$ cat config.mk
export PLATFORM = asap7
export DESIGN_NAME = sifh_hist_engine
export DESIGN_NICKNAME = d
export VERILOG_FILES = /design/src/rtl/sifh_hist_engine_pkg.sv /design/src/rtl/sifh_peak_tracker.sv /design/src/rtl/sifh_hist_engine.sv
export SDC_FILE = /design/constraint.sdc
export NUM_CORES = 1
export LEC_CHECK = 0
export ABC_AREA = 1
export BUFFER_PORTS_ARGS = -buffer_cell BUFx2_ASAP7_75t_R
export CELL_PAD_IN_SITES_DETAIL_PLACEMENT = 0
export CELL_PAD_IN_SITES_GLOBAL_PLACEMENT = 1
export CORE_MARGIN = 1
export CORE_UTILIZATION = 47
export CORNER = TC
export CTS_BUF_LIST = BUFx8_ASAP7_75t_R
export CTS_CLUSTER_DIAMETER = 15
export DETAILED_ROUTE_END_ITERATION = 6
export PLACE_DENSITY = 0.9
export SYNTH_ARGS = -nofsm -noshare
export SYNTH_HDL_FRONTEND = slang
export SYNTH_SLANG_ARGS = --single-unit
$ cat constraint.sdc
# times in ps, capacitances in fF
create_clock -name clk -period 681 [get_ports clk]
set_clock_uncertainty 15 [all_clocks]
set_input_delay 204.3 -clock clk [delete_from_list [all_inputs] [get_ports clk]]
set_output_delay 204.3 -clock clk [all_outputs]
set_load 2 [all_outputs]
$ cat src/rtl/sifh_hist_engine_pkg.sv
// Shared definitions for the SIFH histogram engine: FSM encoding, default
// parameter values and the saturating bin-counter increment.
package sifh_hist_engine_pkg;

   localparam int NP_DEF      = 10;
   localparam int BIN_W_DEF   = 6;
   localparam int PIX_NUM_DEF = 4;
   localparam int CNT_W_DEF   = 8;
   localparam int ACQ_NUM_DEF = 2;

   typedef enum logic [2:0] {
      IDLE,
      CLEAR,
      ACCUM,
      DRAIN,
      SCAN
   } state_t;

   // Increment that sticks at the all-ones value of a width-bit counter.
   function automatic logic [31:0] satInc(input logic [31:0] val, input int width);
      logic [31:0] maxVal;
      maxVal = (32'd1 << width) - 32'd1;
      return (val >= maxVal) ? maxVal : val + 32'd1;
   endfunction

endpackage

$ cat src/rtl/sifh_peak_tracker.sv
// Running maximum over one pixel's bins; restarts when bin 0 arrives.
// Peak result registered one cycle after the last bin; no backpressure, holds until the next peak.
module sifh_peak_tracker #(
   parameter int PIX_W = 2,
   parameter int BIN_W = 6,
   parameter int CNT_W = 8
) (
   input  logic             clk,
   input  logic             res,
   input  logic             dataVld,
   input  logic [PIX_W-1:0] dataPix,
   input  logic [BIN_W-1:0] dataBin,
   input  logic [CNT_W-1:0] dataCnt,
   output logic             peakVld,
   output logic [PIX_W-1:0] peakPix,
   output logic [BIN_W-1:0] peakBin,
   output logic [CNT_W-1:0] peakCnt
);

   logic [BIN_W-1:0] bestBin;
   logic [CNT_W-1:0] bestCnt;
   logic [BIN_W-1:0] nextBin;
   logic [CNT_W-1:0] nextCnt;
   logic             firstBin;
   logic             lastBin;
   logic             take;

   // Strictly-greater compare, so on a tie the earlier (lower) bin is kept.
   assign firstBin = (dataBin == '0);
   assign lastBin  = (dataBin == '1);
   assign take     = firstBin | (dataCnt > bestCnt);
   assign nextBin  = take ? dataBin : bestBin;
   assign nextCnt  = take ? dataCnt : bestCnt;

   always_ff @(posedge clk or negedge res) begin
      if (!res) begin
         bestBin <= '0;
         bestCnt <= '0;
         peakVld <= 1'b0;
         peakPix <= '0;
         peakBin <= '0;
         peakCnt <= '0;
      end else begin
         peakVld <= 1'b0;
         if (dataVld) begin
            bestBin <= nextBin;
            bestCnt <= nextCnt;
            if (lastBin) begin
               peakVld <= 1'b1;
               peakPix <= dataPix;
               peakBin <= nextBin;
               peakCnt <= nextCnt;
            end
         end
      end
   end

endmodule

$ cat src/rtl/sifh_hist_engine.sv
// Per-pixel timestamp histogram: clear, accumulate ACQ_NUM acquisitions, then clear-on-read peak scan.
// One sample/cycle read-modify-write (write one cycle after read); in_ready high only while accumulating.
module sifh_hist_engine
   import sifh_hist_engine_pkg::*;
#(
   parameter int NP       = NP_DEF,
   parameter int BIN_W    = BIN_W_DEF,
   parameter int PIX_NUM  = PIX_NUM_DEF,
   parameter int CNT_W    = CNT_W_DEF,
   parameter int ACQ_NUM  = ACQ_NUM_DEF,
   localparam int PIX_W   = (PIX_NUM > 1) ? $clog2(PIX_NUM) : 1,
   localparam int ADDR_W  = PIX_W + BIN_W
) (
   input  logic              clk,
   input  logic              res,
   input  logic              start,
   input  logic              in_valid,
   output logic              in_ready,
   input  logic [PIX_W-1:0]  in_pix,
   input  logic [NP-1:0]     in_ts,
   input  logic              acq_end,
   output logic              mem_ren,
   output logic [ADDR_W-1:0] mem_raddr,
   input  logic [CNT_W-1:0]  mem_rdata,
   output logic              mem_wen,
   output logic [ADDR_W-1:0] mem_waddr,
   output logic [CNT_W-1:0]  mem_wdata,
   output logic              peak_valid,
   output logic [PIX_W-1:0]  peak_pix,
   output logic [BIN_W-1:0]  peak_bin,
   output logic [CNT_W-1:0]  peak_count,
   output logic              busy,
   output logic              done
);

   localparam int DEPTH = PIX_NUM << BIN_W;
   localparam int ACQ_W = $clog2(ACQ_NUM) + 1;
   localparam logic [ADDR_W-1:0] LAST_ADDR = ADDR_W'(DEPTH - 1);
   localparam logic [ACQ_W-1:0]  LAST_ACQ  = ACQ_W'(ACQ_NUM - 1);
   localparam logic [PIX_W-1:0]  LAST_PIX  = PIX_W'(PIX_NUM - 1);

   state_t            state;
   logic [ADDR_W-1:0] addrCnt;
   logic              scanRdDone;
   logic [ACQ_W-1:0]  acqCnt;
   logic              p1Vld;
   logic [ADDR_W-1:0] p1Addr;
   logic              s1Vld;
   logic [ADDR_W-1:0] s1Addr;
   logic              lastWen;
   logic [ADDR_W-1:0] lastWaddr;
   logic [CNT_W-1:0]  lastWdata;

   logic              accept;
   logic              pixOk;
   logic              sampleRd;
   logic              scanRd;
   logic [ADDR_W-1:0] sampleAddr;
   logic [CNT_W-1:0]  oldCnt;
   logic              unusedTsBits;

   assign in_ready = (state == ACCUM);
   assign busy     = (state != IDLE);

   assign accept       = in_valid & in_ready;
   assign pixOk        = ({1'b0, in_pix} < (PIX_W + 1)'(PIX_NUM));
   assign sampleRd     = accept & pixOk;
   assign sampleAddr   = {in_pix, in_ts[NP-1 -: BIN_W]};
   assign unusedTsBits = ^in_ts;
   assign scanRd       = (state == SCAN) & ~scanRdDone;

   assign mem_ren   = sampleRd | scanRd;
   assign mem_raddr = scanRd ? addrCnt : (sampleRd ? sampleAddr : '0);

   // The RAM returns pre-write data when a read meets a write to the same
   // address, so the previous cycle's write is the up-to-date value.
   assign oldCnt = (lastWen && lastWaddr == p1Addr) ? lastWdata : mem_rdata;

   always_comb begin
      mem_wen   = 1'b0;
      mem_waddr = '0;
      mem_wdata = '0;
      if (state == CLEAR) begin
         mem_wen   = 1'b1;
         mem_waddr = addrCnt;
      end else if (p1Vld) begin
         mem_wen   = 1'b1;
         mem_waddr = p1Addr;
         mem_wdata = CNT_W'(satInc(32'(oldCnt), CNT_W));
      end else if (s1Vld) begin
         mem_wen   = 1'b1;
         mem_waddr = s1Addr;
      end
   end

   always_ff @(posedge clk or negedge res) begin
      if (!res) begin
         state      <= IDLE;
         addrCnt    <= '0;
         scanRdDone <= 1'b0;
         acqCnt     <= '0;
         p1Vld      <= 1'b0;
         p1Addr     <= '0;
         s1Vld      <= 1'b0;
         s1Addr     <= '0;
         lastWen    <= 1'b0;
         lastWaddr  <= '0;
         lastWdata  <= '0;
         done       <= 1'b0;
      end else begin
         done      <= 1'b0;
         lastWen   <= mem_wen;
         lastWaddr <= mem_waddr;
         lastWdata <= mem_wdata;
         p1Vld     <= sampleRd;
         p1Addr    <= sampleAddr;
         s1Vld     <= scanRd;
         s1Addr    <= addrCnt;
         case (state)
            IDLE: begin
               if (start) begin
                  state   <= CLEAR;
                  addrCnt <= '0;
                  acqCnt  <= '0;
               end
            end
            CLEAR: begin
               if (addrCnt == LAST_ADDR) begin
                  state   <= ACCUM;
                  addrCnt <= '0;
               end else begin
                  addrCnt <= addrCnt + ADDR_W'(1);
               end
            end
            ACCUM: begin
               if (acq_end) begin
                  if (acqCnt == LAST_ACQ) begin
                     state  <= DRAIN;
                     acqCnt <= '0;
                  end else begin
                     acqCnt <= acqCnt + ACQ_W'(1);
                  end
               end
            end
            DRAIN: begin
               state      <= SCAN;
               addrCnt    <= '0;
               scanRdDone <= 1'b0;
            end
            SCAN: begin
               if (!scanRdDone) begin
                  if (addrCnt == LAST_ADDR) begin
                     scanRdDone <= 1'b1;
                  end else begin
                     addrCnt <= addrCnt + ADDR_W'(1);
                  end
               end
               if (peak_valid && peak_pix == LAST_PIX) begin
                  state <= IDLE;
                  done  <= 1'b1;
               end
            end
            default: state <= IDLE;
         endcase
      end
   end

   sifh_peak_tracker #(
      .PIX_W (PIX_W),
      .BIN_W (BIN_W),
      .CNT_W (CNT_W)
   ) peakTracker (
      .clk     (clk),
      .res     (res),
      .dataVld (s1Vld),
      .dataPix (s1Addr[ADDR_W-1 -: PIX_W]),
      .dataBin (s1Addr[BIN_W-1:0]),
      .dataCnt (mem_rdata),
      .peakVld (peak_valid),
      .peakPix (peak_pix),
      .peakBin (peak_bin),
      .peakCnt (peak_count)
   );

endmodule

$ cat asap7_excerpts/config.mk
# Excerpt of asap7/config.mk
# The design's config.mk overrides what is set with ?=.
export DONT_USE_CELLS          = *x1p*_ASAP7* *xp*_ASAP7*
export DONT_USE_CELLS          += SDF* ICG*
export IO_PLACER_H             ?= M4
export IO_PLACER_V             ?= M5
export PLACE_DENSITY ?= 0.60
export MIN_ROUTING_LAYER       ?= M2
export MIN_CLK_ROUTING_LAYER   ?= M4
export MAX_ROUTING_LAYER       ?= M7
$ cat asap7_excerpts/tech.lef
# Excerpt of asap7/lef/asap7_tech_1x_201209.lef
LAYER M1
  TYPE ROUTING ;
  DIRECTION VERTICAL ;
  PITCH 0.036 ;
  WIDTH 0.018 ;
END M1
LAYER M2
  TYPE ROUTING ;
  DIRECTION HORIZONTAL ;
  WIDTH 0.018 ;
  PITCH 0.045 0.036 ;
END M2
LAYER M3
  TYPE ROUTING ;
  DIRECTION VERTICAL ;
  PITCH 0.036 ;
  WIDTH 0.018 ;
END M3
LAYER M4
  TYPE ROUTING ;
  DIRECTION HORIZONTAL ;
  PITCH 0.048 ;
  WIDTH 0.024 ;
END M4
LAYER M5
  TYPE ROUTING ;
  DIRECTION VERTICAL ;
  PITCH 0.048 ;
  WIDTH 0.024 ;
END M5
LAYER M6
  TYPE ROUTING ;
  DIRECTION HORIZONTAL ;
  PITCH 0.064 ;
  WIDTH 0.032 ;
END M6
LAYER M7
  TYPE ROUTING ;
  DIRECTION VERTICAL ;
  PITCH 0.064 ;
  WIDTH 0.032 ;
  TYPE ROUTING ;
  DIRECTION VERTICAL ;
END M7
# Excerpt of asap7/lef/asap7sc7p5t_28_R_1x_220121a.lef
SITE asap7sc7p5t
  CLASS CORE ;
  SIZE 0.054 BY 0.270 ;
END asap7sc7p5t
$ cat asap7_excerpts/setRC.tcl
# Excerpt of asap7/setRC.tcl
# kohm/um and fF/um, for estimates until the routed wires are extracted.
set_layer_rc -layer M2 -resistance 4.62311E-02 -capacitance 1.84542E-01
set_layer_rc -layer M3 -resistance 3.63251E-02 -capacitance 1.53955E-01
set_layer_rc -layer M4 -resistance 2.03083E-02 -capacitance 1.89434E-01
set_layer_rc -layer M5 -resistance 1.93005E-02 -capacitance 1.71593E-01
set_layer_rc -layer M6 -resistance 1.18619E-02 -capacitance 1.76146E-01
set_layer_rc -layer M7 -resistance 1.25311E-02 -capacitance 1.47030E-01
set_wire_rc -signal -resistance 3.23151E-02 -capacitance 1.73323E-01
set_wire_rc -clock -resistance 5.13971E-02 -capacitance 1.44549E-01
$ cat asap7_excerpts/cells.lib
/* Excerpt of the cell library that the flow read, with its values unchanged. It holds, for a
   selection of cell families, the type with the most total area after synthesis of run 1. It also
   covers part of the worst setup path after layout of run 1. Delay tables are given for some arcs
   of that path. Where several tables fit an arc's edges, the slowest sets its delay; tables that
   set no delay on this path are left out. All files have the units and conditions of the first.
   Everything else is left out. */
/* asap7/lib/NLDM/asap7sc7p5t_AO_RVT_TT_nldm_211120.lib.gz */
library (asap7sc7p5t_AO_RVT_TT_nldm_211120) {
  delay_model : table_lookup;
  capacitive_load_unit (1,ff);
  leakage_power_unit : "1pW";
  time_unit : "1ps";
  voltage_unit : "1V";
  nom_temperature : 25;
  nom_voltage : 0.7;
  operating_conditions (PVT_0P7V_25C) {
    process : 1;
    temperature : 25;
    voltage : 0.7;
  }
  cell (AOI21x1_ASAP7_75t_R) {
    area : 0.11664;
    leakage_power () {
      value : 126.959;
    }
    pin (Y) {
      direction : output;
      function : "(!A1 * !B) + (!A2 * !B)";
    }
    pin (A1) {
      direction : input;
      capacitance : 1.11252;
      rise_capacitance : 1.09883;
      fall_capacitance : 1.11252;
    }
    pin (A2) {
      direction : input;
      capacitance : 0.963289;
      rise_capacitance : 0.963289;
      fall_capacitance : 0.962465;
    }
    pin (B) {
      direction : input;
      capacitance : 1.13437;
      rise_capacitance : 1.13437;
      fall_capacitance : 1.1324;
    }
  }
}
/* asap7/lib/NLDM/asap7sc7p5t_INVBUF_RVT_TT_nldm_220122.lib.gz */
library (asap7sc7p5t_INVBUF_RVT_TT_nldm_211120) {
  lu_table_template (delay_template_7x7_x1) {
    variable_1 : input_net_transition;
    variable_2 : total_output_net_capacitance;
  }
  cell (BUFx2_ASAP7_75t_R) {
    area : 0.0729;
    pin (Y) {
      direction : output;
      function : "A";
      timing () {
        related_pin : "A";
        timing_sense : positive_unate;
        timing_type : combinational;
        cell_fall (delay_template_7x7_x1) {
          index_1 ("5, 10, 20, 40, 80, 160, 320");
          index_2 ("1.44, 2.88, 5.76, 11.52, 23.04, 46.08, 92.16");
          values ( \
            "18.469, 21.5177, 26.7805, 36.4587, 55.2937, 92.8053, 167.651", \
            "20.1543, 23.2247, 28.4881, 38.1668, 57.0363, 94.5265, 169.396", \
            "23.8343, 26.8191, 32.0155, 41.7962, 60.6564, 98.2173, 173.081", \
            "30.2713, 33.4216, 38.7057, 48.4234, 67.1997, 104.667, 179.54", \
            "39.1506, 42.5447, 48.1008, 57.9234, 76.8625, 114.324, 189.127", \
            "51.4428, 55.2048, 61.1634, 71.2342, 90.1515, 127.804, 202.553", \
            "67.8243, 72.1925, 78.8022, 89.4095, 108.375, 145.638, 220.33" \
          );
        }
      }
    }
    pin (A) {
      direction : input;
      capacitance : 0.534279;
      rise_capacitance : 0.534279;
      fall_capacitance : 0.53423;
    }
  }
  cell (INVx1_ASAP7_75t_R) {
    area : 0.04374;
    leakage_power () {
      value : 51.1588;
    }
    pin (Y) {
      direction : output;
      function : "!A";
    }
    pin (A) {
      direction : input;
      capacitance : 0.619928;
      rise_capacitance : 0.619928;
      fall_capacitance : 0.619647;
    }
  }
}
/* asap7/lib/NLDM/asap7sc7p5t_OA_RVT_TT_nldm_211120.lib.gz */
library (asap7sc7p5t_OA_RVT_TT_nldm_211120) {
  lu_table_template (delay_template_7x7_x1) {
    variable_1 : input_net_transition;
    variable_2 : total_output_net_capacitance;
  }
  cell (OAI21x1_ASAP7_75t_R) {
    area : 0.11664;
    pin (Y) {
      direction : output;
      function : "(!A1 * !A2) + (!B)";
      timing () {
        related_pin : "B";
        timing_sense : negative_unate;
        timing_type : combinational;
        when : "(!A1 * A2)";
        cell_fall (delay_template_7x7_x1) {
          index_1 ("5, 10, 20, 40, 80, 160, 320");
          index_2 ("0.72, 1.44, 2.88, 5.76, 11.52, 23.04, 46.08");
          values ( \
            "8.22744, 10.3949, 14.5718, 22.8155, 39.2879, 71.8663, 137.19", \
            "9.81541, 11.8825, 16.1018, 24.424, 40.7615, 73.4679, 138.733", \
            "12.418, 15.0063, 19.373, 27.5656, 44.0847, 76.5652, 142.019", \
            "15.9785, 19.4435, 25.0625, 34.3845, 50.7779, 83.1818, 148.368", \
            "20.6534, 25.3402, 32.9824, 45.1841, 64.108, 96.8758, 162.109", \
            "26.772, 32.9743, 43.1117, 59.5788, 85.2036, 123.983, 189.428", \
            "34.6669, 42.8067, 56.4126, 78.2367, 112.787, 164.733, 242.815" \
          );
        }
      }
    }
    pin (A1) {
      direction : input;
      capacitance : 1.1124;
      rise_capacitance : 1.1124;
      fall_capacitance : 1.09705;
    }
    pin (A2) {
      direction : input;
      capacitance : 0.952497;
      rise_capacitance : 0.952497;
      fall_capacitance : 0.952422;
    }
    pin (B) {
      direction : input;
      capacitance : 1.25069;
      rise_capacitance : 1.24855;
      fall_capacitance : 1.25069;
    }
  }
}
/* asap7/lib/NLDM/asap7sc7p5t_SEQ_RVT_TT_nldm_220123.lib */
library (asap7sc7p5t_SEQ_RVT_TT_nldm_220123) {
  cell (DFFASRHQNx1_ASAP7_75t_R) {
    area : 0.37908;
    leakage_power () {
      value : 288.555;
    }
    pin (QN) {
      direction : output;
      function : "IQN";
    }
    pin (CLK) {
      direction : input;
      capacitance : 0.462899;
      rise_capacitance : 0.462899;
      fall_capacitance : 0.461096;
    }
    pin (D) {
      direction : input;
      capacitance : 0.561679;
      rise_capacitance : 0.561679;
      fall_capacitance : 0.558755;
    }
    pin (RESETN) {
      direction : input;
      capacitance : 0.73979;
      rise_capacitance : 0.73979;
      fall_capacitance : 0.737324;
    }
    pin (SETN) {
      direction : input;
      capacitance : 1.07945;
      rise_capacitance : 1.07724;
      fall_capacitance : 1.07945;
    }
    ff (IQN,IQNN) {
      clear : "!SETN";
      clocked_on : "CLK";
      next_state : "!D";
      preset : "!RESETN";
    }
  }
}
/* asap7/lib/NLDM/asap7sc7p5t_SIMPLE_RVT_TT_nldm_211120.lib.gz */
library (asap7sc7p5t_SIMPLE_RVT_TT_nldm_211120) {
  lu_table_template (delay_template_7x7_x1) {
    variable_1 : input_net_transition;
    variable_2 : total_output_net_capacitance;
  }
  cell (AND2x4_ASAP7_75t_R) {
    area : 0.1458;
    pin (Y) {
      direction : output;
      function : "(A * B)";
      timing () {
        related_pin : "B";
        timing_sense : positive_unate;
        timing_type : combinational;
        cell_fall (delay_template_7x7_x1) {
          index_1 ("5, 10, 20, 40, 80, 160, 320");
          index_2 ("2.88, 5.76, 11.52, 23.04, 46.08, 92.16, 184.32");
          values ( \
            "18.3162, 21.3482, 26.6195, 36.3017, 55.1706, 92.8013, 167.824", \
            "19.9531, 23.0185, 28.2811, 37.9827, 56.8738, 94.4759, 169.524", \
            "23.5853, 26.6441, 31.7598, 41.4438, 60.4536, 98.0235, 173.079", \
            "29.9107, 33.0329, 38.357, 48.0821, 66.9339, 104.49, 179.53", \
            "38.7101, 42.114, 47.6299, 57.5061, 76.3985, 113.999, 188.973", \
            "51.1006, 54.7865, 60.7765, 70.838, 89.8479, 127.557, 202.445", \
            "68.4431, 72.7594, 79.2852, 89.8106, 108.917, 146.392, 221.453" \
          );
        }
      }
    }
    pin (A) {
      direction : input;
      capacitance : 1.02282;
      rise_capacitance : 1.02282;
      fall_capacitance : 1.00014;
    }
    pin (B) {
      direction : input;
      capacitance : 0.986417;
      rise_capacitance : 0.98545;
      fall_capacitance : 0.986417;
    }
  }
}
# Cells and area after synthesis of run 1, for the excerpt's cell types
[synth_cells_by_type]
columns = ["cell", "n", "area_um2"]
rows = [
  ["DFFASRHQNx1", 81, 30.705],
  ["AOI21x1", 42, 4.899],
  ["INVx1", 81, 3.543],
  ["OAI21x1", 30, 3.499],
  ["BUFx2", 9, 0.656],
  ["AND2x4", 1, 0.146],
  ["types not in the excerpt (35)", 264, 30.691],
  ["all cells", 508, 74.139],
]

# Cell delays on the worst setup path of the routed design of run 1
# Extracted parasitics: loads include the wires, and delays are computed at the effective capacitance, not at the whole load.
[layout_path_start]
path_type = "input -> output"
port_arrival_ps = 204.3
[layout_path_arcs]
columns = ["cell", "arc", "edge_in_out", "input_wire_delay_ps", "input_transition_ps", "fanout", "load_cap_fF", "arc_delay_ps"]
rows = [
  ["BUFx2", "A to Y", "fall to fall", 0.0, 0.1, 4, 3.19, 20.3],
  ["INVx1", "A to Y", "fall to rise", 0.2, 15.7, 2, 2.78, 19.0],
  ["OAI21x1", "B to Y", "rise to fall", 0.2, 28.4, 1, 1.12, 15.5],
  ["NAND2x1", "A to Y", "fall to rise", 0.1, 19.4, 3, 3.06, 25.0],
  ["NOR2x1", "B to Y", "rise to fall", 0.2, 34.8, 4, 4.41, 29.6],
  ["AND2x4", "B to Y", "fall to fall", 0.6, 38.2, 2, 3.04, 29.4],
  ["NAND2x2", "A to Y", "fall to rise", 0.2, 10.8, 5, 6.29, 22.0],
  ["AOI21x1", "A1 to Y", "rise to fall", 0.5, 34.9, 2, 1.46, 18.3],
  ["BUFx2", "A to Y", "fall to fall", 0.1, 27.5, 1, 2.10, 27.6],
]
[layout_path_end]
arrival_ps = 413.5
required_time_ps = 461.7
path_slack_ps = 48.2

==> run metrics, run 1 <==
crit path launch mem_rdata[2]; DR vias 4706; Reg2Reg Setup Slack between 200 and 250 ps; Reg2Reg Depth 6; Root Buffer BUFx8; Final nets 675; cell count after synthesis 508; share of the synthesized area in the top cell type approximately 41%; M3 wire length around 700 um; vias in the first global route between 4k and 5k; CP Cell Sequence BUFx2, INVx1, OAI21x1, NAND2x1, NOR2x1, AND2x4, NAND2x2, AOI21x1, BUFx2; Pleak approximately 60 nW; max incr delay on CP 30 ps; largest net degree at the start of global routing between 40 and 50; Synth area leaders DFFASRHQNx1 41%, AOI21x1 6.6%, INVx1 4.8%; crit path capture mem_wdata[3]; post-synthesis cell area between 70 and 80 sq um; Buffers on Ports 66; Tcrit/Tclk final 92.9%; H-tree depth 3; worst-case clock buffer depth 2; Unique masters post-synth slightly above 40; CTS tree built; Pre-antenna DRT Iters 3; RSZ-0062 raised after global routing false; Sum Neg Setup Slack 0 ps; Die Area about 210 sq um; VDD IR max between 2 and 2.5 mV; slowest cell on the critical path NOR2x1; synthesized area per cell roughly 0.15 sq um; Slew HR a little over two fifths; hold path cells 1; DIE WIDTH 14.6 um; number of max-cap violations 0; Ports 71; later-pin clock latency in the skew report 55 ps; hold_buf cts 0; max-slew violations 0; core area ~160 sq um; R2R Path Start s1Addr[5]$_DFF_PN0_; fin crit period about 630 ps; WHS around 44 ps; GRT Total Usage between 8 and 9%; crit-path most repeated cell BUFx2; Ys Warns 1; Cell Pwr Density roughly 6700 nW/um^2; number of diodes 0; top_reg_cell synth DFFASRHQNx1; Setup Buffers After CTS 0; global-route wire length before repair 2.19 mm; Fin. Hold Viols 0; row cnt 46; CTS Buf Count 9; WP data required 462 ps; most frequent cells in the layout 81 x INVx1, 81 x DFFASRHQNx1, 81 x TIEHIx1; global placer's final weighted congestion ~0.58; Critical Path End Type output pin; Yosys reg bits 81; final setup vio count 0; Critical Path Source Type primary input; Setup CP Type in2out; clk sink count slightly above 80; Worst-path clk slew 18 ps; DRT Wirelength 1.32 mm; Fmax 1.58 GHz; asr flop ratio synth 100%; CTS-repair resized insts 0; Data arrival, critical path ~410 ps; crit path max fanout 5; outcome finished clean; Hold Path Class reg2reg; M4 Wirelength about 110 um; GRT overflow 0; Die Y between 10 and 15 um; area leader, netlist DFFASRHQNx1; sequential area share after synthesis between 40% and 50%; M2 wire length between 400 and 500 um; R2R Path End peakTracker.peakBin[4]$_DFFE_PN0P_; placed wire-length estimate between 1 and 1.5 mm; # DRC 0; post-route ant nets 0; Worst-Margin Slew approximately 180 ps; Area Overhead vs Synth 15.7%; share of cells above drive strength 1 28.1%; Fillers between 700 and 800; initial drt markers 114; Initial Utilization a little under half; routed len/inst about 1.8 um; Vias/cell between 6 and 7
-- cell usage after synthesis, types with 3 or more instances --
cell,n
BUFx3,3
AOI21x1,42
AO21x1,22
AND3x1,29
DFFASRHQNx1,81
OAI21x1,30
XNOR2x2,4
NOR2x1,34
INVx2,5
AND2x2,26
NAND2x1,36
NAND3x2,10
NAND2x2,13
AO221x1,7
NAND3x1,14
INVx1,81
XOR2x1,3
XNOR2x1,3
XOR2x2,9
BUFx2,9
OA21x2,8
BUFx6f,3
NOR2x2,13
-- layer usage --
metal / GRT usage, % / vias to the layer above / part of all wire (%)
M1: - / 1803 / -
M2: 17.2 / 2635 / 35
M3: 17.6 / 223 / 53
M4: 2.38 / 45 / 8.3
M5: 2.29 / 0 / 2.8
M6: 0 / 0 / 0
M7: 0 / - / 0
-- state kept, by name (all words and copies together), names as in the netlist, 2 cells and up --
register / flops
peakTracker.peakBin: 6
lastWdata: 8
lastWaddr: 8
addrCnt: 8
peakTracker.peakPix: 2
p1Addr: 8
state: 3
peakTracker.bestBin: 6
peakTracker.peakCnt: 8
peakTracker.bestCnt: 8
s1Addr: 8
acqCnt: 2
-- stage by stage --
stage                     std cells  cell area [sq um]  setup WS, ps  utilization, %  total power [mW]
after CTS                       747               85.8          47.2            55.1             0.579
after global placement          731               83.3          51.1            53.6             0.467
after global routing            747               85.8          34.5            55.1             0.598
after floorplan                 588               77.6           113               -             0.445
after detailed placement        731               83.3          48.0            53.6             0.472
final                           747               85.8          48.2            55.1             0.576
-- worst min path at each step --
stage,start,to,slack [ps]
5_1_grt,addrCnt[2]$_DFFE_PN0P_,s1Addr[2]$_DFF_PN0_,46
4_1_cts,addrCnt[7]$_DFFE_PN0P_,addrCnt[7]$_DFFE_PN0P_,45
6_report,addrCnt[7]$_DFFE_PN0P_,addrCnt[7]$_DFFE_PN0P_,44
2_1_floorplan,addrCnt[7]$_DFFE_PN0P_,addrCnt[7]$_DFFE_PN0P_,41
3_3_place_gp,addrCnt[7]$_DFFE_PN0P_,addrCnt[7]$_DFFE_PN0P_,43
3_5_place_dp,addrCnt[7]$_DFFE_PN0P_,addrCnt[7]$_DFFE_PN0P_,45
-- where the power goes --
| part | internal [mW] | switching, mW |
|---|---|---|
| clock | 0.0507 | 0.0564 |
| combinational | 0.109 | 0.186 |
| sequential | 0.142 | 0.0316 |
-- cell type report --
type,count,area (sq um),area share (%)
Timing Repair Buffer,69,5.13,5.98
Clock buffer,9,1.57,1.84
Clock inverter,7,0.875,1.02
Multi-Input combinational cell,321,37.4,43.6
Tap cell,92,2.68,3.13
Sequential cell,81,30.7,35.8
Inverter,87,3.91,4.55
Tie cell,81,3.54,4.13
-- kinds of logic (layout without fill, tap and decap cells) --
logic type / after synthesis / in the layout / synth area share, %
AO/OA/AOI/OAI: 115 / 115 / 17.4
XOR/XNOR: 19 / 19 / 4.23
adder cells (fa/ha/maj): 2 / 2 / 0.354
buffers and inverters: 105 / 172 / 8.12
flip-flops: 81 / 81 / 41.4
other: 1 / 81 / 0.0590
AND/OR/NAND/NOR: 185 / 185 / 28.4
-- critical path: cells and delay by family --
family	cells	cell delay [ps]
compound gates	2	34
buf+inv	3	67
simple gates	4	106
Power figures use the tool's default switching activity.
==> inputs of run 2 (changes only) <==
--- a/config.mk
+++ b/config.mk
@@ -5,7 +5,6 @@
 export SDC_FILE = /design/constraint.sdc
 export NUM_CORES = 1
 export LEC_CHECK = 0
-export ABC_AREA = 1
 export BUFFER_PORTS_ARGS = -buffer_cell BUFx2_ASAP7_75t_R
 export CELL_PAD_IN_SITES_DETAIL_PLACEMENT = 0
 export CELL_PAD_IN_SITES_GLOBAL_PLACEMENT = 1
==> run metrics, run 2 <==
outcome finished clean; row cnt 43 (-6.5%); crit path max fanout 13 (+8); vias in the first global route 4395 (-4.1%); global-route wire length before repair 2.13 mm (-3.0%); footprint of the multi-input gates 30.9 sq um (-17%); Slew HR 33.7% (-8.7 points); later-pin clock latency in the skew report 54 ps (about the same); post-place instance area 74.8 sq um (-10%); top_reg_cell synth DFFASRHQNx1; R2R Path End peakTracker.peakBin[2]$_DFFE_PN0P_; Reg2Reg Setup Slack 293 ps (+52 ps); Fin. Hold Viols 0 (unchanged); Worst-Margin Slew 212 ps (+27.9 ps); initial drt markers 74 (-35%); share of cells above drive strength 1 32.6% (+4.5 points); synthesized area per cell 0.154 sq um (+5.4%); worst-case clock buffer depth 2 (unchanged); most common cell in the netlist DFFASRHQNx1; asr flop ratio synth 100% (unchanged); global placer's final weighted congestion 0.539 (-6.9%); max-slew violations 0 (unchanged); routed len/inst 1.99 um (+13%); Ys Warns 1 (unchanged); Final nets 588 (-13%); Design Area, Final 76.9 sq um (-10%); Area Overhead vs Synth 16.5%; CTS Buf Count 9 (unchanged); hold_buf cts 0 (unchanged); Overall Power 0.408 mW (-29%); R2R Path Start s1Vld$_DFF_PN0_; Hold Path Class reg2reg; DIE WIDTH 13.8 um (-4.9%); post-route ant nets 0 (unchanged); Buffers on Ports 66 (unchanged); Critical Path Source Type flop; most frequent cells in the layout 81 x DFFASRHQNx1, 81 x TIEHIx1, 66 x BUFx2; core area 137 sq um (-12%); Reg2Reg Depth 5 (-1); Unique masters post-synth 39 (-4.9%); Reg area 30.7 sq um (unchanged); CTS-repair resized insts 0 (unchanged); final setup vio count 0 (unchanged); DRT Wirelength 1.30 mm (-1.1%); slowest cell on the critical path DFFASRHQNx1; Initial Utilization 48.3% (+0.63 points); number of diodes 0 (unchanged); Pre-antenna DRT Iters 2 (-1); crit path capture mem_wdata[4]; crit path launch p1Addr[1]$_DFF_PN0_; Setup CP Type reg2out; Worst-path clk slew 16 ps (-2 ps); Cell Pwr Density 5310 nW/um^2 (-21%); Setup Buffers After CTS 0 (unchanged); H-tree depth 3 (unchanged); Root Buffer BUFx8; # DRC 0 (unchanged); fin crit period 649 ps (+15.8 ps); area leader, netlist DFFASRHQNx1; DR vias 4615 (-1.9%); Synth area leaders DFFASRHQNx1 47%, OA211x2 5.1%, AOI21x1 4.2%; Die Area 192 sq um (-9.5%); largest net degree at the start of global routing 64 (+42%); final setup margin 32.4 ps (-15.8 ps); fin util 56.3% (+1.1 points); Critical Path End Type output pin; post-synthesis cell area 66.0 sq um (-11%); hold path startpoint acqCnt[1]$_DFFE_PN0P_; Data arrival, critical path 429 ps (+16 ps); top cells by count, synth 81 x DFFASRHQNx1, 51 x INVx1, 29 x OA211x2; Pleak 54.0 nW (-9.5%); VDD IR max 2.51 mV (+21%); sequential area share after synthesis 46.5% (+5.1 points); max incr delay on CP 73 ps (+44 ps); Sum Neg Setup Slack 0 ps (unchanged); Fmax 1.54 GHz (-2.4%); Fillers 722 (-6.6%); WP data required 462 ps (about the same); Tcrit/Tclk final 95.2% (+2.3 points); RSZ-0062 raised after global routing false; Die Y 13.8 um (-4.9%); pre-CTS WS 39.4 ps (-8.62 ps); clk sink count 81 (unchanged); GRT overflow 0 (unchanged); cell count after synthesis 429 (-16%); Vias/cell 7.07 (+12%); Ports 71 (unchanged); GRT Total Usage 8.55% (+0.41 points); number of max-cap violations 0 (unchanged); placed wire-length estimate 961 um (-7.2%); hold path cells 1 (unchanged); share of the synthesized area in the top cell type 46.5% (+5.1 points); CTS tree built; CP Cell Sequence XOR2x2, OR4x1, OR3x1, AO21x1, AO221x1, OA211x2, BUFx2; Yosys reg bits 81 (unchanged)
## run 2: worst min path at each step
stage	end	slack, ps
after detailed placement	acqCnt[1]$_DFFE_PN0P_	41
after floorplan	acqCnt[1]$_DFFE_PN0P_	38
after global placement	acqCnt[1]$_DFFE_PN0P_	40
final	acqCnt[1]$_DFFE_PN0P_	41
after global routing	peakTracker.bestBin[0]$_DFFE_PN0P_	44
after CTS	acqCnt[1]$_DFFE_PN0P_	41
## run 2: critical path: cells and delay by family, from the launching register on
family,cells,cell delay (ps)
AOI/OAI and AO/OA,3,128
buffers and inverters,1,23
xor gates and xnor gates,1,37
and+or+nand+nor,2,112
DFF,1,73
## run 2: area by class of cell
class	instances	area share, %
timing repair buffer	67	6.37
clock buffer	10	2.28
clock inverter	5	0.493
multi-input combinational	272	40.2
tap	86	3.26
tie	81	4.61
sequential	81	39.9
inverter	51	2.90
## run 2: kinds of logic after synthesis
logic type | share of synthesized area, %
DFF | 46.5
AOI/OAI and AO/OA | 23.8
other | 0.0663
and+or+nand+nor | 17.5
buffers and inverters | 6.61
xor gates and xnor gates | 5.41
## run 2: where the power goes
part           total, mW  leakage, nW  internal (mW)  switching (mW)
Clock              0.104         2.80         0.0527          0.0510
Sequential         0.159         13.6          0.135          0.0239
Combinational      0.146         37.6         0.0650          0.0806
Total              0.408         54.0          0.253           0.156
## run 2: through the flow
step                cells  hold slack (ps)
floorplan             509             37.8
global placement      638             39.5
detailed placement    638             41.3
CTS                   653             40.9
global route          653             43.6
finish                653             41.0
## run 2: metal layers
layer  GRT usage [%]  part of all wire [%]  up-vias  wire length, um
M1                 -                     -     1700                -
M2              18.7                    36     2588              473
M3              17.8                    51      286              670
M4              2.69                   9.3       41              121
M5              2.74                   2.8        0               36
M6                 0                     0        0                0
M7                 0                     0        -                0
